## src/rtl/conv_pkg.sv

```systemverilog
// Shared types for the convolution input-buffer controller.
// Holds the FSM state encoding and the counter-width helper.
package conv_pkg;

  typedef enum logic [1:0] {
    IDLE,
    LOAD,
    WAIT,
    DONE
  } conv_ctrl_state_t;

  function automatic int cnt_w(input int n);
    return (n > 1) ? $clog2(n) : 1;
  endfunction

endpackage

```

## src/rtl/conv_pos_cnt.sv

```systemverilog
// Row/column position counter for the pixel stream.
// Decodes window completion and the stride phase on both axes.
module conv_pos_cnt
  import conv_pkg::*;
#(
  parameter int img_width  = 28,
  parameter int img_height = 28,
  parameter int kernel_dim = 3,
  parameter int stride     = 1
) (
  input  logic                         clk,
  input  logic                         rst,
  input  logic                         clr,
  input  logic                         adv,
  output logic [cnt_w(img_height)-1:0] row,
  output logic [cnt_w(img_width)-1:0]  col,
  output logic                         hit,
  output logic                         last
);

  localparam int RW = cnt_w(img_height);
  localparam int CW = cnt_w(img_width);
  localparam int PW = cnt_w(stride);

  localparam logic [RW-1:0] ROW_MAX = RW'(img_height - 1);
  localparam logic [CW-1:0] COL_MAX = CW'(img_width - 1);
  localparam logic [RW-1:0] ROW_K   = RW'(kernel_dim - 1);
  localparam logic [CW-1:0] COL_K   = CW'(kernel_dim - 1);
  localparam logic [PW-1:0] PH_MAX  = PW'(stride - 1);

  // Phases hold (pos - kernel_dim + 1) % stride once pos >= kernel_dim-1.
  logic [PW-1:0] rph;
  logic [PW-1:0] cph;
  logic          col_wrap;

  assign col_wrap = (col == COL_MAX);
  assign last     = (row == ROW_MAX) && col_wrap;
  assign hit      = (row >= ROW_K) && (col >= COL_K) &&
                    (rph == '0) && (cph == '0);

  always_ff @(posedge clk) begin
    if (rst || clr) begin
      row <= '0;
      col <= '0;
      rph <= '0;
      cph <= '0;
    end else if (adv) begin
      if (col_wrap) begin
        col <= '0;
        cph <= '0;
        row <= (row == ROW_MAX) ? '0 : row + RW'(1);
        if ((row == ROW_MAX) || (row < ROW_K))
          rph <= '0;
        else
          rph <= (rph == PH_MAX) ? '0 : rph + PW'(1);
      end else begin
        col <= col + CW'(1);
        if (col < COL_K)
          cph <= '0;
        else
          cph <= (cph == PH_MAX) ? '0 : cph + PW'(1);
      end
    end
  end

endmodule

```

## src/rtl/conv_ibuf_ctrl.sv

```systemverilog
// Frame sequencer for the conv_ibuf sliding-window line buffer.
// Define CONV_IBUF_CTRL_PERF_EN to add source/sink stall counters.
module conv_ibuf_ctrl
  import conv_pkg::*;
#(
  parameter int img_width  = 28,
  parameter int img_height = 28,
  parameter int kernel_dim = 3,
  parameter int stride     = 1
) (
  input  logic                         clk,
  input  logic                         rst,
  input  logic                         i_start,
  input  logic                         i_valid,
  output logic                         o_ready,
  output logic                         o_ibuf_we,
  output logic                         o_win_valid,
  input  logic                         i_win_ready,
  output logic [cnt_w(img_height)-1:0] o_win_row,
  output logic [cnt_w(img_width)-1:0]  o_win_col,
  output logic                         o_busy,
  output logic                         o_done
`ifdef CONV_IBUF_CTRL_PERF_EN
  ,
  output logic [31:0]                  o_sink_stall,
  output logic [31:0]                  o_src_stall
`endif
);

  localparam int RW = cnt_w(img_height);
  localparam int CW = cnt_w(img_width);

  localparam logic [RW-1:0] ROW_K = RW'(kernel_dim - 1);
  localparam logic [CW-1:0] COL_K = CW'(kernel_dim - 1);

  conv_ctrl_state_t state;
  conv_ctrl_state_t nstate;

  logic          clr;
  logic          accept;
  logic          hit;
  logic          last;
  logic          win_last;
  logic [RW-1:0] row;
  logic [CW-1:0] col;

  assign o_ready     = (state == LOAD);
  assign o_win_valid = (state == WAIT);
  assign o_busy      = (state != IDLE);
  assign o_done      = (state == DONE);
  assign accept      = i_valid & o_ready;
  assign o_ibuf_we   = accept;

  conv_pos_cnt #(
    .img_width  (img_width),
    .img_height (img_height),
    .kernel_dim (kernel_dim),
    .stride     (stride)
  ) u_pos (
    .clk  (clk),
    .rst  (rst),
    .clr  (clr),
    .adv  (accept),
    .row  (row),
    .col  (col),
    .hit  (hit),
    .last (last)
  );

  always_ff @(posedge clk) begin
    if (rst) begin
      state     <= IDLE;
      o_win_row <= '0;
      o_win_col <= '0;
      win_last  <= 1'b0;
    end else begin
      state <= nstate;
      if (accept && hit) begin
        o_win_row <= row - ROW_K;
        o_win_col <= col - COL_K;
        win_last  <= last;
      end
    end
  end

  always_comb begin
    nstate = state;
    clr    = 1'b0;
    unique case (state)
      IDLE: begin
        if (i_start) begin
          nstate = LOAD;
          clr    = 1'b1;
        end
      end
      LOAD: begin
        if (accept) begin
          if (hit)
            nstate = WAIT;
          else if (last)
            nstate = DONE;
        end
      end
      WAIT: begin
        if (i_win_ready)
          nstate = win_last ? DONE : LOAD;
      end
      DONE: nstate = IDLE;
      default: nstate = IDLE;
    endcase
  end

`ifdef CONV_IBUF_CTRL_PERF_EN
  always_ff @(posedge clk) begin
    if (rst || ((state == IDLE) && i_start)) begin
      o_sink_stall <= '0;
      o_src_stall  <= '0;
    end else begin
      if ((state == WAIT) && !i_win_ready && (o_sink_stall != '1))
        o_sink_stall <= o_sink_stall + 32'd1;
      if ((state == LOAD) && !i_valid && (o_src_stall != '1))
        o_src_stall <= o_src_stall + 32'd1;
    end
  end
`endif

endmodule

```

## config.mk

```make
export PLATFORM = asap7
export DESIGN_NAME = conv_ibuf_ctrl
export DESIGN_NICKNAME = d
export VERILOG_FILES = /design/src/rtl/conv_pkg.sv /design/src/rtl/conv_pos_cnt.sv /design/src/rtl/conv_ibuf_ctrl.sv
export SDC_FILE = /design/constraint.sdc
export NUM_CORES = 1
export LEC_CHECK = 0
export ABC_AREA = 0
export BUFFER_PORTS_ARGS = -buffer_cell BUFx2_ASAP7_75t_R
export CAP_MARGIN = 0
export CORE_MARGIN = 3
export CORE_UTILIZATION = 27
export CORNER = BC
export CTS_CLUSTER_DIAMETER = 25
export CTS_CLUSTER_SIZE = 20
export DETAILED_ROUTE_END_ITERATION = 8
export GPL_ROUTABILITY_DRIVEN = 0
export PLACE_DENSITY = 0.52
export REMOVE_ABC_BUFFERS = 1
export SYNTH_ARGS = -nofsm -noshare
export SYNTH_HDL_FRONTEND = slang
export SYNTH_SLANG_ARGS = --single-unit
```

## constraint.sdc

```tcl
# times in ps, capacitances in fF
create_clock -name clk -period 430 [get_ports clk]
set_input_delay 129 -clock clk [delete_from_list [all_inputs] [get_ports clk]]
set_output_delay 129 -clock clk [all_outputs]
set_load 10 [all_outputs]
```

==> out/summary.md, run 1 <==
Counting flops and latches in the post-synthesis netlist gives 23. The first routing iteration left 26 violations. The floorplan has 30 rows. In the final timing run, aggregate negative setup slack is 0 ps.

For this run, the top clock speed supported by timing is 2744 MHz. The multi-input combinational cells in the finished layout cover a total of 10.21 um^2. The run finished with clean final reports.

The share of the synthesized area in compound gates (AO/OA/AOI/OAI) was 28.83%; the setup fix buffers added after clock tree synthesis was 0. In this run the register-to-register setup slack is 240 ps. Global routing used 2.209% of the available tracks. The synthesized netlist devotes 0% of its cell area to adder and majority cells. The via count was 1,302; the max-capacitance violation count was 0. The final critical-path required period was 364.4 ps; the number of pins exceeding their max-slew limit in the final report was 0. The synthesized area per cell is 0.1286 um^2.

The die area was 209.7 um^2. The post-synthesis cell area was 19.42 um^2; the number of global-route vias before repair was 1,201. The filler cells instantiated in the layout total 344. The worst setup path is launched from an input port.

For the number of warnings printed during yosys synthesis, the log shows 1. Registers take 6.707 um^2. The maximum net fanout on the critical path is 15, and the placeable core region is 68.23 um^2. The clock drives 23 sinks. The tightest min-delay check is of the reg2reg type. The tools report the total setup violations reported at the end of the flow as 0. Hold timing on the final database bottoms out at a slack of 46.78 ps.

The post-detailed-placement half-perimeter wirelength is 297.6 um, and the area growth from synthesis to layout is 12.23%. Leakage power: 13.14 nW. The critical path endpoint category is an output pin.

TritonCTS built the clock tree. Between clock sinks in the finished design, the worst skew comes to 3.176 ps. For the worst-skew pair, the clock arrives at the later sink with an insertion delay of 36 ps. For this design, the CTS-stage hold fixing added 0 buffers. The overall die width came out at 14.48 um. The layout cell share with drive strength beyond 1 came out at 41.82%. Pin placement for this block handled 20 I/O pins. The total detailed-routing wirelength was 376 um; the number of diodes added for antenna fixing was 0. The detail route stage leaves a number of antenna-violating nets equal to 0. After detailed routing, the average wire length per cell comes to 1.671 um. The run gives 1 as the deepest level of the CTS H-tree.

Clock root buffer master: BUFx2. The share of the Yosys chip area taken by registers is 34.53%. Synthesis instantiated 30 different standard cells from the library. The number of buffers created by CTS was 3; the number of instances in the synthesized netlist was 151.

The share of async-settable or async-resettable flops after synthesis was 0%; the remaining global-route overflow was 0. STA puts the critical path data required time at 301 ps. By area, the combinational part of the netlist is dominated by compound AO/OA/AOI/OAI gates. Number of buffers added on ports: 19. Headroom to the max-slew limit came out at 79.44%.

The simple-gate area share of the yosys netlist is 21.25%, and the synthesized-area fraction occupied by xor and xnor cells is 2.477%. For this configuration, the core starts out at a cell density of 28.46%. The tools report the number of failing hold endpoints at the final stage as 0.

The maximum number of buffers from clock root to sink is 2. Detailed-route vias per instance: 5.787. The first global-routing pass estimated 612 um of wire. In this run the vertical extent of the chip is 14.48 um.

The power density relative to cell area was 6751 nW/um^2; the post-cts repair resize count was 0. In the synthesized netlist the dominant register cell turns out to be DFFHQNx1. At the worst endpoint, the arrival time is 235 ps. The tools report the final layout net count as 171.

Setup repair after global routing left no endpoint under its margin. The post-route clock period utilization works out to 84.74%. The maximum resistive drop on vdd is 1.062 mV. At the pin with the least slew margin, the transition time is 65.79 ps.

Entering global routing, the biggest net connects 16 pins. The worst setup path is of the in2out kind. The logs give 0 for the DRC violations left and 2 for the number of detailed-routing iterations run before antenna repair. Clock-pin slew was measured on the worst setup and hold paths at 30 ps.
stage by stage:
step	cell area (um^2)	instances	setup slack, ps	util (%)	power, W
floorplan	18.21	142	113.3	-	0.00009570
global placement	21.35	221	66.93	31.28	0.00009976
detailed placement	21.35	221	66.22	31.28	0.00009968
CTS	21.80	225	66.26	31.94	0.0001488
global route	21.80	225	62.01	31.94	0.0001514
finish	21.80	225	65.62	31.94	0.0001472
power by group:
group          switching (W)  internal [W]
clock network      0.0000255     0.0000253
registers         0.00000134     0.0000808
logic             0.00000976    0.00000438
total              0.0000366      0.000111
final timing paths:
check                                          startpoint                   endpoint  depth (start not counted)
worst max-delay path                              i_valid                  o_ibuf_we                          5
worst min-delay path            o_win_col[4]$_SDFFE_PP0P_  o_win_col[4]$_SDFFE_PP0P_                          2
worst max register to register  u_pos.row[1]$_SDFFE_PP0P_  o_win_col[0]$_SDFFE_PP0P_                          4
worst min register to register  o_win_col[4]$_SDFFE_PP0P_  o_win_col[4]$_SDFFE_PP0P_                          2
cell type report:
cell class | count | share of cell area [%]
multi-input cells | 91 | 46.82
inverters | 28 | 5.953
clock buffers | 4 | 2.074
repair buffers | 19 | 6.355
well taps | 60 | 8.027
flip-flops and latches | 23 | 30.77
per-layer routing:
| layer | GRT usage [%] | vias up | part of all wire [%] | wire length, um |
|---|---|---|---|---|
| M1 | - | 549 | - | - |
| M2 | 4.920 | 686 | 41 | 155 |
| M3 | 4.281 | 54 | 49 | 186 |
| M4 | 0.5232 | 13 | 5.6 | 21 |
| M5 | 0.9679 | 0 | 2.9 | 11 |
| M6 | 0 | 0 | 0 | 0 |
| M7 | 0 | - | 0 | 0 |
cells in the mapped netlist (4+ instances only):
master / number / area [um^2]
AOI21x1: 10 / 1.166
AND3x1: 7 / 0.6124
BUFx6f: 7 / 1.021
AND2x2: 4 / 0.3499
OR4x1: 4 / 0.4082
INVx1: 25 / 1.094
OA211x2: 8 / 0.9331
AO21x1: 10 / 0.8748
NOR2x1: 4 / 0.3499
DFFHQNx1: 23 / 6.707
AND4x2: 5 / 0.5832
OA21x2: 11 / 1.123
NAND2x1: 4 / 0.3499
cell families after synthesis:
kind of cell / after synthesis
AO/OA/AOI/OAI: 48
buffers and inverters: 37
flip-flops: 23
XOR/XNOR: 3
AND/OR/NAND/NOR: 40
state kept, by name (all words and copies together), names as in the netlist:
signal and flops:
o_win_row 5, o_win_col 5, u_pos.col 5, u_pos.row 5, state 2, win_last 1
placed cells by master (no fill, tap or decap), types with 2 or more instances in the layout:
master,count
OR4x1,4
AND4x2,5
OA31x2,3
AOI21x1,10
INVx1,25
DFFHQNx1,23
OA21x2,11
OR3x1,3
NOR2x1,4
OR4x2,2
OAI21x1,2
INVx2,2
AO21x2,2
AND2x2,4
AND3x1,7
AO21x1,10
OA211x2,8
XNOR2x2,3
NAND2x1,4
AND5x1,3
BUFx2,22
worst max-delay path: stages:
cell and delay (ps):
BUFx2 13, INVx1 10, OR3x2 33, INVx4 16, BUFx2 30
Power figures use the tool's default switching activity.
==> inputs of run 2 (changes only) <==
==> constraint.sdc (replaced) <==
# times in ps, capacitances in fF
create_clock -name clk -period 365 [get_ports clk]
set_input_delay 109.5 -clock clk [delete_from_list [all_inputs] [get_ports clk]]
set_output_delay 109.5 -clock clk [all_outputs]
set_load 10 [all_outputs]
==> run 2 against run 1 <==
Net effect: clock-buffer cell count stayed put; hold slack hardly changed; final area is 0.74% lower; routed wire length is 0.53% higher; first-iteration DRC count is 54% higher; setup slack worse by 25 ps; clock power is 13% lower.
==> out/summary.md, run 2 (synthesis gave the netlist of run 1 again) <==
The total internal power was 0.0001151 W (was 0.0001105 W). The buffering stage count on the worst path with inverters included is 4 (unchanged), and the maximum resistive drop on vdd is 1.216 mV (was 1.062 mV). The run gives 1 (unchanged) as the deepest level of the CTS H-tree.

Critical path startpoint: i_valid (unchanged). The run gives 293.3 um (was 297.6 um) as the post-detailed-placement half-perimeter wirelength. The run gives 0.0001577 W (was 0.0001472 W) as the overall power consumption. The type of the most critical hold path was reg2reg (unchanged). The final layout net count was 171 (unchanged). The logs give 221 (unchanged) for the cell count after placement and 215 ps (was 235 ps) for the arrival time of data at the critical path endpoint.

The aggregate negative setup slack came out at 0 ps (unchanged). The cell at the slowest stage of the critical path is OR3x2 (unchanged). The peak clock frequency supported by timing came out at 3079 MHz. The tools report the total of hold buffers inserted after clock tree synthesis as 0 (unchanged). The most frequent cell on the critical path is BUFx2 (unchanged). Final critical-path required period: 324.8 ps.

The total detailed-routing wirelength came out at 378 um (was 376 um). Kind of start point of the critical path: an input port (unchanged). The placeable core region is 68.23 um^2 (unchanged), and the number of global-route vias before repair is 1,178 (was 1,201). Classification of the worst setup path: in2out (unchanged).

The kind of cell with the highest combined delay on the critical path was buffers and inverters (unchanged). The overall die width is 14.48 um (unchanged), and the M3 routing resource usage after global routing is 4.097% (was 4.281%). The tools report the leakage power as 12.95 nW (was 13.14 nW). The total number of cells along the worst setup path came out at 5 (unchanged). The number of buffers added on ports was 19 (unchanged). The tools report the last element of the critical path as o_ibuf_we (unchanged).

The setup fix buffers added after clock tree synthesis came out at 0 (unchanged). The number of rows in the core area came out at 30 (unchanged). Number of failing hold endpoints at the final stage: 0 (unchanged). The remaining global-route overflow was 0 (unchanged). The logs give 0 (unchanged) for the total setup violations reported at the end of the flow and 0 (unchanged) for the post-cts repair resize count. The relative contribution of the clock network to total power was 28.1% (was 34.6%). The global-route wire length before repair was 603 um (was 612 um).

Routed wirelength normalized by instance count: 1.680 um (was 1.671 um). TritonCTS built the clock tree. Highest-utilization routing layer at the global route stage: M2 (unchanged). The layout cell share with drive strength beyond 1 was 41.82% (unchanged); the transition time at the pin with the least slew margin was 64.29 ps (was 65.79 ps). For the tightest slew margin relative to the limit, the log shows 79.91% (was 79.44%). For the clock net sink count, the log shows 23 (unchanged). The post-CTS clock slew at the launch and capture registers of the worst setup and hold paths was 29 ps (was 30 ps); the latest clock arrival within the worst-skew pair was 36 ps (about the same). The DRC violations left is 0 (unchanged), and the maximum number of buffers from clock root to sink is 2 (unchanged). For the number of non-filler instances in the completed layout, the log shows 225 (unchanged).

The worst reg2reg path startpoint was u_pos.col[1]$_SDFFE_PP0P_ (was u_pos.row[1]$_SDFFE_PP0P_). The sequential power share was 61.4% (was 55.8%). The tools report the critical path endpoint category as an output pin (unchanged).

The initial detailed-routing violation count came out at 40 (was 26). The switching component of the power is 0.00004260 W (was 0.00003663 W). Area growth from synthesis to layout: 11.41% (was 12.23%). The tools report the starting density of the core as 28.46% (unchanged). The proportion of total power due to net switching came out at 27.01% (was 24.89%).

The number of diodes added for antenna fixing was 0 (unchanged). The power density relative to cell area is 7288 nW/um^2 (was 6751 nW/um^2). Setup repair after global routing left no endpoint under its margin. For the number of ports placed on the die boundary, the log shows 20 (unchanged).

The maximum net fanout on the critical path works out to 15 (unchanged). The logs give 172 ps (was 240 ps) for the internal reg-to-reg setup slack and 209.7 um^2 (unchanged) for the die area. The number of buffers created by CTS is 3 (unchanged), and the detailed-route vias per instance is 5.973 (was 5.787). Leading cell types in the layout, fill and taps excluded: INVx1 (25), BUFx2 (23), DFFHQNx1 (23), OA21x2 (11) (was INVx1 (25), DFFHQNx1 (23), BUFx2 (22), OA21x2 (11)). The delay of the slowest cell on the worst path is 32 ps (was 33 ps). The clock root buffer master was BUFx2 (unchanged).

Via count: 1,344 (was 1,302). The post-route clock period utilization is 88.99%, and the max-capacitance violation count is 0 (unchanged). The combinational power share was 10.6% (was 9.6%); the largest clock skew in the final design was 3.047 ps (was 3.176 ps). The area of all placed cells without fillers is 21.64 um^2 (was 21.80 um^2), and the vertical extent of the die is 14.48 um (unchanged).

The required time of the worst setup path was 256 ps (was 301 ps); the largest net degree at the start of global routing was 16 (unchanged). The M4 global-route usage was 0.2055% (was 0.5232%); the post-detailed-route count of antenna-violating nets was 0 (unchanged). The post-place instance area came out at 21.35 um^2 (unchanged). The worst slack on hold paths was 46.78 ps (about the same).

End of the worst register-to-register path: o_win_row[1]$_SDFFE_PP0P_ (was o_win_col[0]$_SDFFE_PP0P_). The depth of the most critical reg-to-reg path works out to 4 (unchanged). Cells along the critical path: BUFx2, INVx1, OR3x2, INVx4, BUFx2 (unchanged). The tools report the number of detailed-routing iterations run before antenna repair as 2 (unchanged). The number of pins exceeding their max-slew limit in the final report was 0 (unchanged); the M2 track demand over resource in global routing was 5.179% (was 4.920%).

The flow ran to the end, and the final reports show no timing, DRC or antenna violations. The all-layer global routing usage was 2.174% (was 2.209%). The most common cell after layout, fill and taps aside was INVx1 (unchanged).
## run 2: changes by cell type in the layout (fill, tap and decap cells not counted)
| cell | change |
|---|---|
| BUFx2 | +1 |
| BUFx12 | -1 |
## run 2: metrics by stage
| step | utilization [%] | worst slack, ps |
|---|---|---|
| final | 31.71 | 40.18 |
| after CTS | 31.71 | 40.20 |
| after detailed placement | 31.28 | 40.33 |
| after floorplan | - | 87.28 |
| after global routing | 31.71 | 36.20 |
| after global placement | 31.28 | 41.00 |
## run 2: routing by layer
layer | vias up | wire length [um]
M7 | - | 0
M5 | 0 | 13
M2 | 716 | 167
M1 | 549 | -
M4 | 13 | 15
M3 | 66 | 181
M6 | 0 | 0
## run 2: area by class of cell
| class | instances | area, um^2 |
|---|---|---|
| clock buffers | 4 | 0.2916 |
| fillers | 334 | 46.60 |
| inverters | 28 | 1.298 |
| multi-input cells | 91 | 10.21 |
| flip-flops and latches | 23 | 6.707 |
| well taps | 60 | 1.750 |
| repair buffers | 19 | 1.385 |
## run 2: power groups by stage
stage,clock network [W],logic [W],registers (W)
after floorplan,0,0.0000123,0.000100
after global placement,0,0.0000170,0.000101
after detailed placement,0,0.0000168,0.000101
after CTS,0.0000455,0.0000169,0.0000967
after global routing,0.0000470,0.0000175,0.0000969
final,0.0000443,0.0000167,0.0000968
## run 2: worst reg2reg max path, delay by kind of cell, from the launching register on
kind | cells | stage delay [ps]
flip-flops | 1 | 64
AND/OR/NAND/NOR | 3 | 95
AO/OA/AOI/OAI | 1 | 26
## run 2: how the worst min path moves through the flow
stage          cells after the start                      start  slack (ps)                         to
2_1_floorplan                      2  o_win_col[4]$_SDFFE_PP0P_          44  o_win_col[4]$_SDFFE_PP0P_
3_3_place_gp                       2  o_win_col[4]$_SDFFE_PP0P_          46  o_win_col[4]$_SDFFE_PP0P_
3_5_place_dp                       2  o_win_row[4]$_SDFFE_PP0P_          46  o_win_row[4]$_SDFFE_PP0P_
4_1_cts                            2  o_win_row[4]$_SDFFE_PP0P_          47  o_win_row[4]$_SDFFE_PP0P_
5_1_grt                            2  o_win_col[4]$_SDFFE_PP0P_          49  o_win_col[4]$_SDFFE_PP0P_
6_report                           2  o_win_col[4]$_SDFFE_PP0P_          47  o_win_col[4]$_SDFFE_PP0P_
==> inputs of run 3 (changes only) <==
--- a/config.mk
+++ b/config.mk
@@ -16,7 +16,9 @@
 export DETAILED_ROUTE_END_ITERATION = 8
 export GPL_ROUTABILITY_DRIVEN = 0
 export PLACE_DENSITY = 0.52
+export RECOVER_POWER = 25
 export REMOVE_ABC_BUFFERS = 1
 export SYNTH_ARGS = -nofsm -noshare
 export SYNTH_HDL_FRONTEND = slang
 export SYNTH_SLANG_ARGS = --single-unit
+export TNS_END_PERCENT = 30
==> constraint.sdc (replaced) <==
# times in ps, capacitances in fF
create_clock -name clk -period 320 [get_ports clk]
set_input_delay 96 -clock clk [delete_from_list [all_inputs] [get_ports clk]]
set_output_delay 96 -clock clk [all_outputs]
set_load 10 [all_outputs]
==> run 3 against run 2 <==
Net effect: setup slack worse by 6.4 ps; non-clock buffer count is 1 higher; final area is 0.81% lower; clock power is 14% higher; flip-flop and latch count stayed put; sequential power is 14% higher; critical path depth stayed put; first-iteration DRC count is 10% lower; combinational power is 14% higher; via count is 1.5% lower; core utilization is 0.26 points lower.
==> out/summary.md, run 3 (synthesis gave the netlist of run 1 again) <==
The routed wirelength normalized by instance count was 1.624 um (was 1.680 um); the number of rows in the core area was 30 (unchanged). Leading cell types in the layout, fill and taps excluded: INVx1 (25), BUFx2 (24), DFFHQNx1 (23), OA21x2 (11) (was INVx1 (25), BUFx2 (23), DFFHQNx1 (23), OA21x2 (11)). The switching component of the power came out at 0.00004863 W (was 0.00004260 W).

The tools report the arrival time of data at the critical path endpoint as 190 ps (was 215 ps). The kind of start point of the critical path is an input port (unchanged). The overall die width was 14.48 um (unchanged); the number of detailed-routing iterations run before antenna repair was 2 (unchanged). For the largest net degree at the start of global routing, the log shows 16 (unchanged). The remaining global-route overflow was 0 (unchanged). The run gives 0 (unchanged) as the post-cts repair resize count. For the starting density of the core, the log shows 28.46% (unchanged).

The tools report the startpoint of the tightest hold check path as o_win_row[4]$_SDFFE_PP0P_ (was o_win_col[4]$_SDFFE_PP0P_). The logs give 2.152% (was 2.174%) for the all-layer global routing usage and 107 ps (was 172 ps) for the internal reg-to-reg setup slack. Most frequent cell on the critical path: BUFx2 (unchanged). The combinational power share came out at 10.6% (about the same). The worst hold endpoint is o_win_row[4]$_SDFFE_PP0P_ (was o_win_col[4]$_SDFFE_PP0P_).

The number of buffers added on ports was 19 (unchanged); the DRC violations left was 0 (unchanged). The post-detailed-route count of antenna-violating nets came out at 0 (unchanged). End of the worst register-to-register path: o_win_col[0]$_SDFFE_PP0P_ (was o_win_row[1]$_SDFFE_PP0P_).

The delay of the slowest cell on the worst path is 34 ps (was 32 ps), and the transition time at the pin with the least slew margin is 79.20 ps (was 64.29 ps). The detailed-route vias per instance was 5.858 (was 5.973). Deepest level of the CTS H-tree: 1 (unchanged).

The logs give 222 (was 221) for the cell count after placement and 0 (unchanged) for the total setup violations reported at the end of the flow. The run gives 0 (unchanged) as the setup fix buffers added after clock tree synthesis. The maximum net fanout on the critical path was 4 (was 15). The aggregate negative setup slack was 0 ps (unchanged); the power density relative to cell area was 8392 nW/um^2 (was 7288 nW/um^2). Area of all placed cells without fillers: 21.46 um^2 (was 21.64 um^2). The largest clock skew in the final design is 3.547 ps (was 3.047 ps), and the relative contribution of the clock network to total power is 28.1% (about the same). The final critical-path required period is 286.2 ps.

For the number of ports placed on the die boundary, the log shows 20 (unchanged). The tools report the number of failing hold endpoints at the final stage as 0 (unchanged). The number of buffers created by CTS was 3 (unchanged); the number of pins exceeding their max-slew limit in the final report was 0 (unchanged). Max-capacitance violation count: 0 (unchanged).

The total detailed-routing wirelength came out at 367 um (was 378 um). Initial detailed-routing violation count: 36 (was 40). TritonCTS built the clock tree. The run finished with clean final reports. The tools report the number of non-filler instances in the completed layout as 226 (was 225). The latest clock arrival within the worst-skew pair is 36 ps (about the same). The final layout net count is 172 (was 171).

Clock root buffer master: BUFx2 (unchanged). For the tightest slew margin relative to the limit, the log shows 75.25% (was 79.91%). The run gives 1.444 mV (was 1.216 mV) as the maximum resistive drop on vdd.

The post-route clock period utilization came out at 89.45%. The tools report the post-detailed-placement half-perimeter wirelength as 290.8 um (was 293.3 um). The total internal power is 0.0001315 W (was 0.0001151 W). Leakage power: 12.90 nW (was 12.95 nW). The global-route wire length before repair came out at 595 um (was 603 um). The required time of the worst setup path is 224 ps (was 256 ps). The via count is 1,324 (was 1,344), and the worst slack on hold paths is 46.78 ps (about the same). The depth of the most critical reg-to-reg path is 4 (unchanged), and the die area is 209.7 um^2 (unchanged). For the peak clock frequency supported by timing, the log shows 3494 MHz. Total of hold buffers inserted after clock tree synthesis: 0 (unchanged). The tools report the clock net sink count as 23 (unchanged).

The type of the most critical hold path is reg2reg (unchanged). Cells along the critical path: BUFx2, INVx1, OR3x1, INVx4, BUFx2 (was BUFx2, INVx1, OR3x2, INVx4, BUFx2). The maximum number of buffers from clock root to sink is 2 (unchanged). The tools report the sequential power share as 61.3% (was 61.4%). For the post-place instance area, the log shows 21.43 um^2 (was 21.35 um^2). The tools report the worst reg2reg path startpoint as u_pos.row[1]$_SDFFE_PP0P_ (was u_pos.col[1]$_SDFFE_PP0P_). The cell count of the worst hold path works out to 2 (unchanged). Setup repair after global routing left no endpoint under its margin. The vertical extent of the die was 14.48 um (unchanged); the number of diodes added for antenna fixing was 0 (unchanged). The number of global-route vias before repair was 1,239 (was 1,178). The area growth from synthesis to layout came out at 10.51% (was 11.41%).

The proportion of total power due to net switching came out at 27.00% (was 27.01%). The cell at the slowest stage of the critical path was OR3x1 (was OR3x2). Critical path endpoint category: an output pin (unchanged). Classification of the worst setup path: in2out (unchanged). Post-CTS clock slew at the launch and capture registers of the worst setup and hold paths: 30 ps (was 29 ps). Most common cell after layout, fill and taps aside: INVx1 (unchanged).

The placeable core region was 68.23 um^2 (unchanged); the layout cell share with drive strength beyond 1 was 40.36% (was 41.82%).
-- run 3: changes by cell type in the layout (fill, tap and decap cells not counted), sizes merged --
cell  change
BUF       +1
-- run 3: critical path: cells and delay by family --
family / cells / cell delay (ps)
AND/OR/NAND/NOR: 1 / 34
buffers and inverters: 4 / 55
-- run 3: routing by layer --
| layer | vias up | GRT usage, % | routed length [um] |
|---|---|---|---|
| M1 | 551 | - | - |
| M2 | 701 | 5.052 | 167 |
| M3 | 59 | 3.785 | 162 |
| M4 | 13 | 0.2990 | 14 |
| M5 | 0 | 1.366 | 23 |
| M6 | 0 | 0 | 0 |
| M7 | - | 0 | 0 |
-- run 3: per-stage QoR --
step                total power (W)  util, %  setup WS (ps)
floorplan                 0.0001286        -          69.28
global placement          0.0001346    31.41          35.93
detailed placement        0.0001345    31.41          35.61
CTS                       0.0001818    31.84          35.70
global route              0.0001847    31.45          30.19
finish                    0.0001801    31.45          33.76
-- run 3: area by class of cell --
cell class                      instances  area (um^2)
Clock buffer                            4       0.2916
Fill cell                             345        46.77
Inverter                               28        1.298
Multi-Input combinational cell         91        9.958
Sequential cell                        23        6.707
Tap cell                               60        1.750
Timing Repair Buffer                   20        1.458
-- run 3: power groups by stage --
stage                     clock (W)  combinational, W  sequential (W)
after floorplan                   0         0.0000141        0.000115
after global placement            0         0.0000199        0.000115
after detailed placement          0         0.0000198        0.000115
after CTS                 0.0000517         0.0000198        0.000110
after global routing      0.0000541         0.0000201        0.000111
final                     0.0000507         0.0000191        0.000110
-- run 3: worst max-delay path by stage --
stage	from	to	slack [ps]	cells after the start
after floorplan	i_valid	o_ibuf_we	69	3
after global placement	i_valid	o_ibuf_we	36	5
after detailed placement	i_valid	o_ibuf_we	36	5
after CTS	i_valid	o_ibuf_we	36	5
after global routing	i_valid	o_ibuf_we	30	5
final	i_valid	o_ibuf_we	34	5
